[src/rtl/branch_pkg.sv]
// Shared types and constants for the branch resolver: condition codes,
// 2-bit predictor counter states and the counter update helper.
package branch_pkg;

  typedef enum logic [2:0] {
    COND_NONE = 3'd0,
    COND_JUMP = 3'd1,
    COND_BEZ  = 3'd2,
    COND_BNE  = 3'd3,
    COND_BEQ  = 3'd4,
    COND_BLT  = 3'd5,
    COND_BGE  = 3'd6,
    COND_BLTU = 3'd7
  } cond_t;

  localparam logic [1:0] CTR_SNT = 2'b00;
  localparam logic [1:0] CTR_WNT = 2'b01;
  localparam logic [1:0] CTR_WT  = 2'b10;
  localparam logic [1:0] CTR_ST  = 2'b11;

  localparam int DEFAULT_BHT_ENTRIES = 16;

  // Saturating step of a 2-bit predictor counter toward the actual outcome.
  function automatic logic [1:0] ctr_next(input logic [1:0] ctr, input logic taken);
    logic [1:0] nxt;
    nxt = ctr;
    if (taken && (ctr != CTR_ST)) begin
      nxt = ctr + 2'd1;
    end else if (!taken && (ctr != CTR_SNT)) begin
      nxt = ctr - 2'd1;
    end
    return nxt;
  endfunction

endpackage

[src/rtl/branch_cond_eval.sv]
// Purely combinational branch condition evaluation: maps a condition code
// and two operands to the actual taken/not-taken outcome.
module branch_cond_eval
  import branch_pkg::*;
#(
  parameter int WORD_LEN = 32
) (
  input  logic [2:0]          cond,
  input  logic [WORD_LEN-1:0] reg1,
  input  logic [WORD_LEN-1:0] reg2,
  output logic                taken
);

  always_comb begin
    taken = 1'b0;
    case (cond_t'(cond))
      COND_NONE: taken = 1'b0;
      COND_JUMP: taken = 1'b1;
      COND_BEZ:  taken = (reg1 == '0);
      COND_BNE:  taken = (reg1 != reg2);
      COND_BEQ:  taken = (reg1 == reg2);
      COND_BLT:  taken = ($signed(reg1) <  $signed(reg2));
      COND_BGE:  taken = ($signed(reg1) >= $signed(reg2));
      COND_BLTU: taken = (reg1 < reg2);
      default:   taken = 1'b0;
    endcase
  end

endmodule

[src/rtl/branch_resolver.sv]
// Branch resolver: resolves EX-stage branches, trains a direct-mapped table
// of 2-bit counters for fetch prediction and flags mispredictions.
module branch_resolver
  import branch_pkg::*;
#(
  parameter int WORD_LEN    = 32,
  parameter int BHT_ENTRIES = DEFAULT_BHT_ENTRIES,
  parameter int CNT_WIDTH   = 16
) (
  input  logic                 clk,
  input  logic                 rst,
  input  logic [WORD_LEN-1:0]  if_pc,
  output logic                 pred_taken,
  input  logic                 ex_valid,
  input  logic                 ex_stall,
  input  logic [2:0]           ex_cond,
  input  logic [WORD_LEN-1:0]  ex_pc,
  input  logic [WORD_LEN-1:0]  ex_target,
  input  logic                 ex_pred_taken,
  input  logic [WORD_LEN-1:0]  reg1,
  input  logic [WORD_LEN-1:0]  reg2,
  output logic                 br_taken,
  output logic                 flush,
  output logic [WORD_LEN-1:0]  redirect_pc,
  output logic [CNT_WIDTH-1:0] mispredict_cnt
);

  localparam int IDX = $clog2(BHT_ENTRIES);

  logic [1:0]           bht_q [BHT_ENTRIES];
  logic [1:0]           bht_d [BHT_ENTRIES];
  logic                 br_taken_q, br_taken_d;
  logic                 flush_q, flush_d;
  logic [WORD_LEN-1:0]  redirect_pc_q, redirect_pc_d;
  logic [CNT_WIDTH-1:0] mispredict_cnt_q, mispredict_cnt_d;

  logic [IDX-1:0] lookup_idx;
  logic [IDX-1:0] update_idx;
  logic           accept;
  logic           ex_taken;
  logic           mispredict;
  logic           unused_pc_bits;

  branch_cond_eval #(
    .WORD_LEN(WORD_LEN)
  ) u_cond_eval (
    .cond  (ex_cond),
    .reg1  (reg1),
    .reg2  (reg2),
    .taken (ex_taken)
  );

  // Word-aligned index, no tag: aliasing PCs share a counter.
  assign lookup_idx     = if_pc[IDX+1:2];
  assign update_idx     = ex_pc[IDX+1:2];
  assign unused_pc_bits = ^{if_pc[WORD_LEN-1:IDX+2], if_pc[1:0]};

  assign pred_taken = bht_q[lookup_idx][1];

  assign accept     = ex_valid && !ex_stall && (ex_cond != COND_NONE);
  assign mispredict = ex_taken ^ ex_pred_taken;

  always_comb begin
    bht_d            = bht_q;
    br_taken_d       = br_taken_q;
    flush_d          = 1'b0;
    redirect_pc_d    = redirect_pc_q;
    mispredict_cnt_d = mispredict_cnt_q;
    if (accept) begin
      br_taken_d    = ex_taken;
      flush_d       = mispredict;
      redirect_pc_d = ex_taken ? ex_target : (ex_pc + WORD_LEN'(4));
      if (mispredict && !(&mispredict_cnt_q)) begin
        mispredict_cnt_d = mispredict_cnt_q + CNT_WIDTH'(1);
      end
      // Unconditional jumps carry no history worth learning.
      if (ex_cond != COND_JUMP) begin
        bht_d[update_idx] = ctr_next(bht_q[update_idx], ex_taken);
      end
    end
  end

  always_ff @(posedge clk or posedge rst) begin
    if (rst) begin
      for (int i = 0; i < BHT_ENTRIES; i++) begin
        bht_q[i] <= CTR_WNT;
      end
      br_taken_q       <= 1'b0;
      flush_q          <= 1'b0;
      redirect_pc_q    <= '0;
      mispredict_cnt_q <= '0;
    end else begin
      bht_q            <= bht_d;
      br_taken_q       <= br_taken_d;
      flush_q          <= flush_d;
      redirect_pc_q    <= redirect_pc_d;
      mispredict_cnt_q <= mispredict_cnt_d;
    end
  end

  assign br_taken       = br_taken_q;
  assign flush          = flush_q;
  assign redirect_pc    = redirect_pc_q;
  assign mispredict_cnt = mispredict_cnt_q;

endmodule

[config.mk]
export PLATFORM = asap7
export DESIGN_NAME = branch_resolver
export DESIGN_NICKNAME = d
export VERILOG_FILES = /design/src/rtl/branch_pkg.sv /design/src/rtl/branch_cond_eval.sv /design/src/rtl/branch_resolver.sv
export SDC_FILE = /design/constraint.sdc
export NUM_CORES = 1
export LEC_CHECK = 0
export BUFFER_PORTS_ARGS = -buffer_cell BUFx2_ASAP7_75t_R
export CAP_MARGIN = 15
export CORE_ASPECT_RATIO = 1.75
export CORE_MARGIN = 1
export CORE_UTILIZATION = 49
export CORNER = TC
export DETAILED_ROUTE_END_ITERATION = 6
export PLACE_DENSITY = 0.84
export SLEW_MARGIN = 20
export SYNTH_ARGS = -nofsm -noshare
export SYNTH_HDL_FRONTEND = slang
export SYNTH_SLANG_ARGS = --single-unit
[constraint.sdc]
# times in ps, capacitances in fF
create_clock -name clk -period 400 [get_ports clk]
set_clock_uncertainty 10 [all_clocks]
set_input_delay 20 -clock clk [delete_from_list [all_inputs] [get_ports clk]]
set_output_delay 20 -clock clk [all_outputs]
set_load 0.5 [all_outputs]
==> results of run 1 <==
[worst max path at each step]
stage | from | to | cells after the start
floorplan | mispredict_cnt[1] | mispredict_cnt[1] | 11
global placement | reg1[10] | mispredict_cnt[12] | 12
detailed placement | reg1[10] | mispredict_cnt[14] | 13
CTS | mispredict_cnt[3] | mispredict_cnt[1] | 11
global route | mispredict_cnt[0] | mispredict_cnt[1] | 11
finish | mispredict_cnt[3] | mispredict_cnt[1] | 11
[placed cells by master (no fill, tap or decap), types with 16 or more instances in the layout]
cell type and count:
BUFx2_ASAP7_75t_R 279, INVx1_ASAP7_75t_R 122, DFFASRHQNx1_ASAP7_75t_R 82, TIEHIx1_ASAP7_75t_R 82, BUFx3_ASAP7_75t_R 82, NAND2x1_ASAP7_75t_R 73, AOI21x1_ASAP7_75t_R 65, XNOR2x2_ASAP7_75t_R 58
AND3x1_ASAP7_75t_R 56, OA211x2_ASAP7_75t_R 55, AND2x2_ASAP7_75t_R 31, OA21x2_ASAP7_75t_R 22, AO21x1_ASAP7_75t_R 21, OR3x1_ASAP7_75t_R 20, AND4x1_ASAP7_75t_R 18, MAJx2_ASAP7_75t_R 16
[area by class of cell]
cell class                 instances  area [um^2]
timing repair buffer             370         28.8
tap                              138         4.02
clock inverter                     5        0.423
tie                               82         3.59
multi-input combinational        528         60.5
fill                             916         64.0
clock buffer                      11         1.33
sequential                        82         31.1
inverter                         123         5.39
[per-stage QoR]
step	hold slack (ps)	area [um^2]	std cells	util, %
floorplan	32.9	104	846	-
global route	0.372	135	1339	67.9
global placement	46.5	126	1225	63.2
finish	2.28	135	1339	67.9
detailed placement	47.1	126	1225	63.2
CTS	0.407	135	1337	67.7
[report_power, final]
| group | leakage (nW) | total [W] | internal [W] | switching [W] |
|---|---|---|---|---|
| sequential | 15.6 | 0.000365 | 0.000311 | 0.0000536 |
| clock | 2.17 | 0.000157 | 0.0000676 | 0.0000898 |
| combinational | 86.0 | 0.000395 | 0.000218 | 0.000176 |
| total | 104 | 0.000917 | 0.000597 | 0.000319 |
[state kept, by name (all words and copies together), names as in the netlist]
signal,flops
redirect_pc,32
flush,1
br_taken,1
bht_q,32
mispredict_cnt,16
[logic make-up (layout without fill, tap and decap cells)]
| logic type | count (synthesis) | count (layout) | synth area share, % |
|---|---|---|---|
| simple gates | 244 | 244 | 23.3 |
| compound gates | 199 | 199 | 23.7 |
| fa+ha+maj | 16 | 16 | 2.12 |
| xor+xnor | 69 | 69 | 11.3 |
| flops | 82 | 82 | 31.3 |
| buf+inv | 154 | 509 | 8.27 |
| other cells | 1 | 82 | 0.0441 |
[what timing repair did]
action | CTS | global route
hold buffers | 88 | 1
pin swaps | 14 | 5
resized for setup | 0 | 3
endpoints found under the setup margin | 14 | 18
setup buffers | 8 | 2
endpoints found under the hold margin | 56 | 1
[routing by layer]
metal  wire length [um]  vias up  track usage [%]
M1                    -     3387                -
M2                  696     4682             19.9
M3                 1420      554             27.0
M4                  221      117             3.09
M5                  127        0             3.98
M6                    0        0                0
M7                    0        -                0
[worst min-delay path, stage by stage]
cell,delay [ps]
BUFx2_ASAP7_75t_R,20
XNOR2x2_ASAP7_75t_R,23
OA211x2_ASAP7_75t_R,24
AOI21x1_ASAP7_75t_R,8
==> parameters.txt, run 1 <==
Parameter                              Value

Synthesis
  Commonest register cell after synthesis ... DFFASRHQNx1_ASAP7_75t_R
  Part of the Yosys area used for sequential elements ... 31.3%
  Most area-consuming cells after synthesis ... DFFASRHQNx1_ASAP7_75t_R (31%), XNOR2x2_ASAP7_75t_R (9.4%), AOI21x1_ASAP7_75t_R (7.6%), OA211x2_ASAP7_75t_R (6.5%), NAND2x1_ASAP7_75t_R (6.4%)
  Most repeated cell in the gate-level netlist after synthesis ... INVx1_ASAP7_75t_R
  Flip-flop and latch count after synthesis ... 82
  Number of distinct library cell variants in the gate-level netlist after synthesis ... 44
  Number of warning messages in the yosys log ... 1
  Async S/R FF share, synth ... 100%
  Top cell types by occurrence after synthesis ... INVx1_ASAP7_75t_R (123), DFFASRHQNx1_ASAP7_75t_R (82), NAND2x1_ASAP7_75t_R (73)
  Cell count after synthesis ... 765
  Cell type with the highest aggregate area in the netlist ... DFFASRHQNx1_ASAP7_75t_R
  Fraction of post-synthesis cell area in the top cell type by area ... 31.3%
  Post-synthesis cell area ... 99.2 um^2
  Syn_area_per_cell ... 0.130 um^2

Power
  LEAKAGE ... 104 nW
  Maximum vdd drop ... 5.28 mV
  Overall power of the completed layout ... 0.000917 W
  Cell Pwr Density ... 6780 mW/mm^2

Floorplanning
  Num ports ... 219
  Core area ... 199 um^2
  Standard-cell row count ... 69
  Die Area ... 266 um^2
  Effective utilization at floorplan ... 49.8%
  X dimension of the die ... 12.8 um
  Die extent in y ... 20.8 um

STA
  Setup TNS ... -107 ps
  Setup ws final ... -14.1 ps
  Relative slew slack ... 25.7%
  Count of pins over their slew limit ... 0
  Setup violation total in the final timing report ... 14
  Final critical-path required period ... 414 ps
  Share of the cycle needed by the critical path after routing ... 104%
  Achievable frequency ... 2410 MHz
  Setup repair after global routing missed its margin ... true
  Tightest Pin Transition ... 238 ps
  Final count of hold timing violations ... 0

CTS
  Number of sinks handled by clock tree synthesis ... 82
  Latest clock arrival within the worst-skew pair ... 66 ps
  TritonCTS clock tree ... built
  H-tree levels ... 3
  Max Buffers Root-to-Sink ... 2
  Clock-pin slew reported for the worst setup and hold paths after clock tree synthesis ... 26 ps
  Buffer type at the clock tree root ... BUFx4_ASAP7_75t_R
  Total CTS buffers ... 9

Setup path
  Largest driver fanout on the critical path ... 7
  Arrival @ worst endpoint ... 454 ps
  Endpoint type of the worst setup path ... register
  Slowest-stage cell, CP ... DFFASRHQNx1_ASAP7_75t_R
  Startpoint of the lowest-slack register-to-register path ... mispredict_cnt[3]
  Minimum setup slack among reg-to-reg paths ... -14 ps
  Critical path data required time ... 440 ps
  Buf+Inv Stages, Crit Path ... 1
  Setup CP Type ... register to register
  Kind of cell adding the most delay to the critical path ... simple AND/OR/NAND/NOR gates
  Largest stage delay on the critical path ... 64 ps
  Crit Reg-Reg Endpoint ... mispredict_cnt[1]
  Type of element launching the critical path ... register
  Most common cell type on the critical path ... OR3x1_ASAP7_75t_R
  Critical path, cell by cell ... OR4x1 > OR3x1 > OR3x1 > OR3x1 > OR3x1 > OR3x1 > NOR2x1 > AOI21x1 > BUFx6f > AND3x1 > XNOR2x2
  Reg2Reg Depth ... 11

Status
  Run status ... complete, but fails checks
  Violations in the final reports ... negative setup slack

Run
  Number of max-cap violations ... 0

Global route
  Global-route congestion overflow total ... 0
  Wire length of the first global-routing pass ... 3.93 mm
  Largest net degree at the start of global routing ... 44
  GRT Overall Usage ... 11.2%
  Via count of the first global-routing pass ... 8681

Placement
  Worst setup slack after placement ... -42.7 ps
  Number of input and output port buffers inserted ... 190
  Routability Congestion ... 0.605
  DP HPWL ... 1.92 mm

Drt
  First-pass iteration count of the detailed router ... 4
  Total detailed-routing wirelength ... 2.46 mm
  Iteration-0 DRC Markers ... 158
  Number of design rule violations left after detail routing ... 0
  Per-cell routed wire length ... 1.84 um
  Via Count ... 8740
  Via count normalized by instance count ... 6.53
  DRT antenna net count ... 0

Worst hold path
  Type of the worst min-delay path ... input port to register
  Hold path cells ... 4
  Destination of the worst hold path ... redirect_pc[15]
  Critical hold path startpoint ... ex_pc[15]

Layout
  Number of antenna repair diodes ... 0
  Fraction of layout instances using a drive strength above 1 ... 50.3%
  Post-synthesis to final-layout area growth ... 36.3%
  Final #Nets ... 1364
Power figures use the tool's default switching activity.
==> run 2, diff against run 1 <==
- CORE_UTILIZATION: 49 -> 54
- PLACE_DENSITY: 0.84 -> 0.88
- clock period: 400 -> 413 ps (I/O delays scaled with it)
==> run 2 against run 1 <==
Net effect:
- non-clock buffer count decreased by 32
- the run still ends with negative setup slack unresolved
- flip-flop and latch count unchanged
- combinational power decreased by 5.6%
- sequential share of layout area increased by 0.55 points
- sequential power decreased by 4%
- worst setup slack improved by 9.5 ps
- worst hold slack got worse by 0.18 ps
- register-to-register slack improved by 9.5 ps
==> parameters.txt, run 2 (synthesized netlist as in run 1, its figures left out) <==
Parameter                              Value

Drt
  Routed wl M3 ... 1.39 mm (was 1.42 mm)
  M4 wire length ... 241 um (was 221 um)
  Via count normalized by instance count ... 6.60 (was 6.53)
  Number of design rule violations left after detail routing ... 0 (unchanged)
  M2 layer wirelength in the final routing ... 654 um (was 696 um)
  Via Count ... 8588 (was 8740)
  Iteration-0 DRC Markers ... 164 (was 158)
  DRT antenna net count ... 0 (unchanged)
  Total detailed-routing wirelength ... 2.42 mm (was 2.46 mm)
  First-pass iteration count of the detailed router ... 4 (unchanged)
  Per-cell routed wire length ... 1.86 um (was 1.84 um)

Setup path
  Arrival @ worst endpoint ... 459 ps (was 454 ps)
  Crit Reg-Reg Endpoint ... mispredict_cnt[1] (unchanged)
  Critical path data required time ... 455 ps (was 440 ps)
  Endpoint type of the worst setup path ... register (unchanged)
  Type of element launching the critical path ... register (unchanged)
  Startpoint of the lowest-slack register-to-register path ... mispredict_cnt[1] (was mispredict_cnt[3])
  Largest stage delay on the critical path ... 65 ps (was 64 ps)
  Minimum setup slack among reg-to-reg paths ... -5 ps (was -14 ps)
  Critical path, cell by cell ... OR4x1 > OR3x1 > OR3x1 > OR3x1 > OR3x1 > OR3x1 > NOR2x1 > AOI21x1 > BUFx3 > AND3x1 > XNOR2x2 (was OR4x1 > OR3x1 > OR3x1 > OR3x1 > OR3x1 > OR3x1 > NOR2x1 > AOI21x1 > BUFx6f > AND3x1 > XNOR2x2)
  Slowest-stage cell, CP ... DFFASRHQNx1_ASAP7_75t_R (unchanged)
  Setup CP Type ... register to register (unchanged)
  Largest driver fanout on the critical path ... 3 (was 7)
  Most common cell type on the critical path ... OR3x1_ASAP7_75t_R (unchanged)
  Reg2Reg Depth ... 11 (unchanged)

Global route
  Global-route congestion overflow total ... 0 (unchanged)
  Largest net degree at the start of global routing ... 38 (was 44)
  GRT Overall Usage ... 12.1% (was 11.2%)
  Via count of the first global-routing pass ... 8522 (was 8681)
  Wire length of the first global-routing pass ... 3.87 mm (was 3.93 mm)

Floorplanning
  Core area ... 182 um^2 (was 199 um^2)
  Die extent in y ... 19.9 um (was 20.8 um)
  Die Area ... 244 um^2 (was 266 um^2)
  X dimension of the die ... 12.2 um (was 12.8 um)
  Num ports ... 219 (unchanged)
  Standard-cell row count ... 66 (was 69)
  Effective utilization at floorplan ... 54.5% (was 49.8%)

Worst hold path
  Critical hold path startpoint ... ex_pc[12] (was ex_pc[15])
  Type of the worst min-delay path ... input port to register (unchanged)
  Destination of the worst hold path ... redirect_pc[12] (was redirect_pc[15])
  Hold path cells ... 4 (unchanged)

STA
  Count of pins over their slew limit ... 0 (unchanged)
  Final critical-path required period ... 418 ps (was 414 ps)
  Final count of hold timing violations ... 0 (unchanged)
  Tightest Pin Transition ... 158 ps (was 238 ps)
  Relative slew slack ... 50.6% (was 25.7%)
  Setup ws final ... -4.57 ps (was -14.1 ps)
  Worst Hold Slack ... 2.10 ps (was 2.28 ps)
  Achievable frequency ... 2390 MHz (was 2410 MHz)
  Setup violation total in the final timing report ... 7 (was 14)
  Share of the cycle needed by the critical path after routing ... 101% (was 104%)
  Setup repair after global routing missed its margin ... true (unchanged)

CTS
  Total CTS buffers ... 9 (unchanged)
  Buffer type at the clock tree root ... BUFx4_ASAP7_75t_R (unchanged)
  Clock-pin slew reported for the worst setup and hold paths after clock tree synthesis ... 27 ps (was 26 ps)
  TritonCTS clock tree ... built (unchanged)
  Number of sinks handled by clock tree synthesis ... 82 (unchanged)
  H-tree levels ... 3 (unchanged)
  Latest clock arrival within the worst-skew pair ... 66 ps (about the same)
  Max Buffers Root-to-Sink ... 2 (unchanged)

Run
  Number of max-cap violations ... 0 (unchanged)

Layout
  Fraction of layout instances using a drive strength above 1 ... 48.9% (was 50.3%)
  Most common library cell in the layout ignoring fill and taps ... BUFx2_ASAP7_75t_R (unchanged)
  Fill cell total of the finished layout ... 801 (was 916)
  Final #Nets ... 1332 (was 1364)
  Non-filler cells, final ... 1301 (was 1339)
  Area of all placed cells without fillers ... 132 um^2 (was 135 um^2)
  Post-synthesis to final-layout area growth ... 33.1% (was 36.3%)
  Area used by multi-input combinational logic ... 60.3 um^2 (was 60.5 um^2)
  Number of antenna repair diodes ... 0 (unchanged)
  Highest-count cells in the layout ignoring fill and taps ... BUFx2_ASAP7_75t_R (260), INVx1_ASAP7_75t_R (122), DFFASRHQNx1_ASAP7_75t_R (82), TIEHIx1_ASAP7_75t_R (82), NAND2x1_ASAP7_75t_R (73) (was BUFx2_ASAP7_75t_R (279), INVx1_ASAP7_75t_R (122), DFFASRHQNx1_ASAP7_75t_R (82), TIEHIx1_ASAP7_75t_R (82), BUFx3_ASAP7_75t_R (82))
  Reg area ... 31.1 um^2 (unchanged)

Placement
  Routability Congestion ... 0.603 (was 0.605)
  DP HPWL ... 1.90 mm (was 1.92 mm)
  Worst setup slack after placement ... -33.6 ps (was -42.7 ps)
  Instance count after placement with tap cells included ... 1208 (was 1225)
  Placed instance area ... 125 um^2 (was 126 um^2)
  Number of input and output port buffers inserted ... 190 (unchanged)

Status
  Violations in the final reports ... negative setup slack (unchanged)
  Run status ... complete, but fails checks (unchanged)

Power
  LEAKAGE ... 100 nW (was 104 nW)
  Cell Pwr Density ... 6550 mW/mm^2 (was 6780 mW/mm^2)
  Maximum vdd drop ... 4.31 mV (was 5.28 mV)
[run 2: cell count changes in the layout (fill, tap and decap cells not counted), sizes merged]
cell  before  now
BUF      381  347
INV      128  130
[run 2: how the worst max path moves through the flow]
stage | start | to | slack, ps | cells after the start
floorplan | mispredict_cnt[1] | mispredict_cnt[1] | -15 | 11
global placement | reg2[27] | mispredict_cnt[6] | -30 | 12
detailed placement | reg2[27] | mispredict_cnt[15] | -34 | 13
CTS | mispredict_cnt[1] | mispredict_cnt[1] | -8 | 11
global route | mispredict_cnt[1] | mispredict_cnt[1] | -13 | 11
finish | mispredict_cnt[1] | mispredict_cnt[1] | -5 | 11
[run 2: report_power, final]
part / leakage, nW / internal (W) / switching (W)
logic: 82.7 / 0.000205 / 0.000168
clock network: 1.87 / 0.0000486 / 0.0000906
registers: 15.6 / 0.000301 / 0.0000511
[run 2: critical path: cells and delay by family, from the launching register on]
family | cells | cell delay [ps]
and+or+nand+nor | 8 | 253
DFF | 1 | 65
xor gates and xnor gates | 1 | 30
buffers and inverters | 1 | 25
AOI/OAI and AO/OA | 1 | 19
[run 2: layout make-up]
type,count,share of cell area (%)
clock buffer,9,0.696
clock inverter,7,0.497
inverter,123,4.09
multi-input combinational,528,45.7
sequential,82,23.5
tap,132,2.92
tie,82,2.72
timing repair buffer,338,19.8
[run 2: metal layers]
layer	track usage [%]	vias to the layer above
M5	4.25	2
M4	2.94	116
M1	-	3324
M6	0	0
M3	29.3	596
M2	21.6	4550
M7	0	-
[run 2: metrics by stage]
stage	power [W]	util [%]	TNS, ps
floorplan	0.000581	-	-68.7
global placement	0.000707	68.6	-991
detailed placement	0.000714	68.6	-1228
CTS	0.000862	72.4	-65.4
global route	0.000894	72.6	-84.6
finish	0.000865	72.6	-15.7
[run 2: repair_timing]
action / in CTS / in global routing
endpoints found under the setup margin: 13 / 14
gates resized for setup: 0 / 1
pin swaps: 16 / 5
hold buffers: 69 / 1
setup buffers: 3 / 3
gates cloned: 1 / 0
hold endpoints to repair: 61 / 1
==> run 3, diff against run 2 <==
- CAP_MARGIN: 15 -> 20
- CORE_MARGIN: 1 -> 1.5
- CORE_UTILIZATION: 54 -> 55
- CTS_BUF_LIST: unset -> BUFx8_ASAP7_75t_R
- PLACE_DENSITY: 0.88 -> 0.89
==> run 3 against run 2 <==
Net effect:
- worst setup slack improved by 1.8 ps
- sequential power barely moved
- clock power rose by 24%
- largest power group unchanged
- non-clock buffer count fell by 31
- final area fell by 1.2%
- die area rose by 12%
- sequential share of layout area rose by 0.28 points
- count of clock-buffer cells in the layout did not move
- critical path depth did not move
- the run still ends with negative setup slack unresolved
==> parameters.txt, run 3 (synthesized netlist as in run 1, its figures left out) <==
Parameter                              Value

Drt
  Iteration-0 DRC Markers ... 152 (was 164)
  Total detailed-routing wirelength ... 2.57 mm (was 2.42 mm)
  DRT antenna net count ... 0 (unchanged)
  First-pass iteration count of the detailed router ... 4 (unchanged)
  Via Count ... 8551 (was 8588)
  Per-cell routed wire length ... 2.03 um (was 1.86 um)
  Number of design rule violations left after detail routing ... 0 (unchanged)
  Via count normalized by instance count ... 6.74 (was 6.60)

Layout
  Most common library cell in the layout ignoring fill and taps ... BUFx2_ASAP7_75t_R (unchanged)
  Non-filler cells, final ... 1268 (was 1301)
  Fraction of the core area covered by cells at the end of the flow ... 73.6% (was 72.6%)
  Fill cell total of the finished layout ... 761 (was 801)
  Highest-count cells in the layout ignoring fill and taps ... BUFx2_ASAP7_75t_R (224), INVx1_ASAP7_75t_R (123), DFFASRHQNx1_ASAP7_75t_R (82), TIEHIx1_ASAP7_75t_R (82), BUFx3_ASAP7_75t_R (74) (was BUFx2_ASAP7_75t_R (260), INVx1_ASAP7_75t_R (122), DFFASRHQNx1_ASAP7_75t_R (82), TIEHIx1_ASAP7_75t_R (82), NAND2x1_ASAP7_75t_R (73))
  Final #Nets ... 1301 (was 1332)
  Fraction of layout instances using a drive strength above 1 ... 47.5% (was 48.9%)
  Number of antenna repair diodes ... 0 (unchanged)
  Post-synthesis to final-layout area growth ... 31.5% (was 33.1%)

Global route
  Global-route congestion overflow total ... 0 (unchanged)
  GRT Overall Usage ... 11.1% (was 12.1%)
  Via count of the first global-routing pass ... 8289 (was 8522)
  Wire length of the first global-routing pass ... 3.99 mm (was 3.87 mm)
  Largest net degree at the start of global routing ... 38 (unchanged)

Setup path
  Setup CP Type ... register to register (unchanged)
  Arrival @ worst endpoint ... 443 ps (was 459 ps)
  Critical path data required time ... 440 ps (was 455 ps)
  Type of element launching the critical path ... register (unchanged)
  Largest driver fanout on the critical path ... 4 (was 3)
  Endpoint type of the worst setup path ... register (unchanged)
  Minimum setup slack among reg-to-reg paths ... -3 ps (was -5 ps)

Floorplanning
  Die Area ... 273 um^2 (was 244 um^2)
  Core area ... 177 um^2 (was 182 um^2)
  Standard-cell row count ... 65 (was 66)
  X dimension of the die ... 13.2 um (was 12.2 um)
  Effective utilization at floorplan ... 56.0% (was 54.5%)
  Die extent in y ... 20.8 um (was 19.9 um)
  Num ports ... 219 (unchanged)

Run
  Number of max-cap violations ... 0 (unchanged)

Placement
  Number of input and output port buffers inserted ... 190 (unchanged)
  Instance count after placement with tap cells included ... 1211 (was 1208)
  DP HPWL ... 2.02 mm (was 1.90 mm)
  Routability Congestion ... 0.596 (was 0.603)

Power
  Cell-internal power ... 0.000587 W (was 0.000554 W)
  P_sw ... 0.000312 W (was 0.000310 W)
  Maximum vdd drop ... 4.86 mV (was 4.31 mV)
  Sequential power share ... 39.4% (was 40.8%)
  Proportion of total power due to net switching ... 34.7% (was 35.9%)
  Combinational cell fraction of total power ... 41.5% (was 43.1%)
  Cell Pwr Density ... 6890 mW/mm^2 (was 6550 mW/mm^2)
  Part of the total power dissipated in the clock network ... 19.1% (was 16.1%)
  LEAKAGE ... 99.0 nW (was 100 nW)

CTS
  Max Buffers Root-to-Sink ... 2 (unchanged)
  Total CTS buffers ... 9 (unchanged)
  H-tree levels ... 3 (unchanged)
  Latest clock arrival within the worst-skew pair ... 56 ps (was 66 ps)
  Buffer type at the clock tree root ... BUFx8_ASAP7_75t_R (was BUFx4_ASAP7_75t_R)
  Number of sinks handled by clock tree synthesis ... 82 (unchanged)
  TritonCTS clock tree ... built (unchanged)
  Clock-pin slew reported for the worst setup and hold paths after clock tree synthesis ... 18 ps (was 27 ps)

STA
  Share of the cycle needed by the critical path after routing ... 101% (about the same)
  Worst Hold Slack ... 2.11 ps (was 2.10 ps)
  Final count of hold timing violations ... 0 (unchanged)
  Tightest Pin Transition ... 175 ps (was 158 ps)
  Achievable frequency ... 2400 MHz (was 2390 MHz)
  Setup violation total in the final timing report ... 6 (was 7)
  Final critical-path required period ... 416 ps (was 418 ps)
  Count of pins over their slew limit ... 0 (unchanged)
  Setup ws final ... -2.81 ps (was -4.57 ps)
  Setup repair after global routing missed its margin ... true (unchanged)
  Relative slew slack ... 45.2% (was 50.6%)

Status
  Violations in the final reports ... negative setup slack (unchanged)
  Run status ... complete, but fails checks (unchanged)

Worst hold path
  Type of the worst min-delay path ... input port to register (unchanged)
run 3: path summary, 6_finish.rpt:
path	startpoint	to	cells after the start
worst max register to register	mispredict_cnt[0]	mispredict_cnt[1]	11
worst min-delay path	ex_target[20]	redirect_pc[20]	4
min in group asynchronous	rst	mispredict_cnt[9]	3
worst max-delay path	mispredict_cnt[0]	mispredict_cnt[1]	11
worst min register to register	redirect_pc[15]	redirect_pc[15]	1
max in group asynchronous	rst	bht_q[20]	4
run 3: power by group through the flow:
stage          Combinational [W]  Clock (W)  Sequential (W)
2_1_floorplan           0.000225          0        0.000356
3_3_place_gp            0.000351          0        0.000357
3_5_place_dp            0.000356          0        0.000359
4_1_cts                 0.000364   0.000173        0.000353
5_1_grt                 0.000390   0.000179        0.000357
6_report                0.000373   0.000172        0.000354
run 3: cell type report:
cell class / count / area (um^2) / area share (%)
clock inverter: 7 / 0.554 / 0.425
inverter: 123 / 5.39 / 4.13
multi-input combinational: 528 / 60.4 / 46.3
timing repair buffer: 307 / 24.1 / 18.5
tap: 130 / 3.79 / 2.91
clock buffer: 9 / 1.57 / 1.21
sequential: 82 / 31.1 / 23.8
tie: 82 / 3.59 / 2.75
run 3: timing repair:
action / in CTS / in global routing
endpoints found under the setup margin: 8 / 12
setup buffers: 3 / 4
hold endpoints to repair: 64 / 0
cloned: 1 / 0
pin swaps: 10 / 5
resized for setup: 1 / 0
hold buffers: 33 / 0
run 3: stage by stage:
| stage | total power, W | setup WS (ps) | TNS, ps | cell area (um^2) |
|---|---|---|---|---|
| 6_report | 0.000899 | -2.81 | -8.23 | 130 |
| 5_1_grt | 0.000927 | -9.42 | -77.7 | 130 |
| 4_1_cts | 0.000889 | -1.41 | -2.69 | 130 |
| 3_5_place_dp | 0.000715 | -26.8 | -1547 | 125 |
| 3_3_place_gp | 0.000708 | -20.7 | -1161 | 125 |
| 2_1_floorplan | 0.000581 | -14.7 | -68.7 | 103 |
run 3: worst max-delay path, stage by stage (launching register included):
cell                     delay [ps]
DFFASRHQNx1_ASAP7_75t_R          63
OR4x1_ASAP7_75t_R                42
OR3x1_ASAP7_75t_R                33
OR3x1_ASAP7_75t_R                32
OR3x1_ASAP7_75t_R                34
OR3x1_ASAP7_75t_R                34
OR3x1_ASAP7_75t_R                35
NOR2x1_ASAP7_75t_R               17
AOI21x1_ASAP7_75t_R              21
BUFx6f_ASAP7_75t_R               25
AND3x2_ASAP7_75t_R               21
XNOR2x2_ASAP7_75t_R              29
run 3: per-layer routing:
layer	up-vias	wire (um)	global-route usage (%)
M1	3263	-	-
M2	4531	706	19.2
M3	621	1430	26.4
M4	136	257	3.17
M5	0	170	4.77
M6	0	0	0
M7	-	0	0
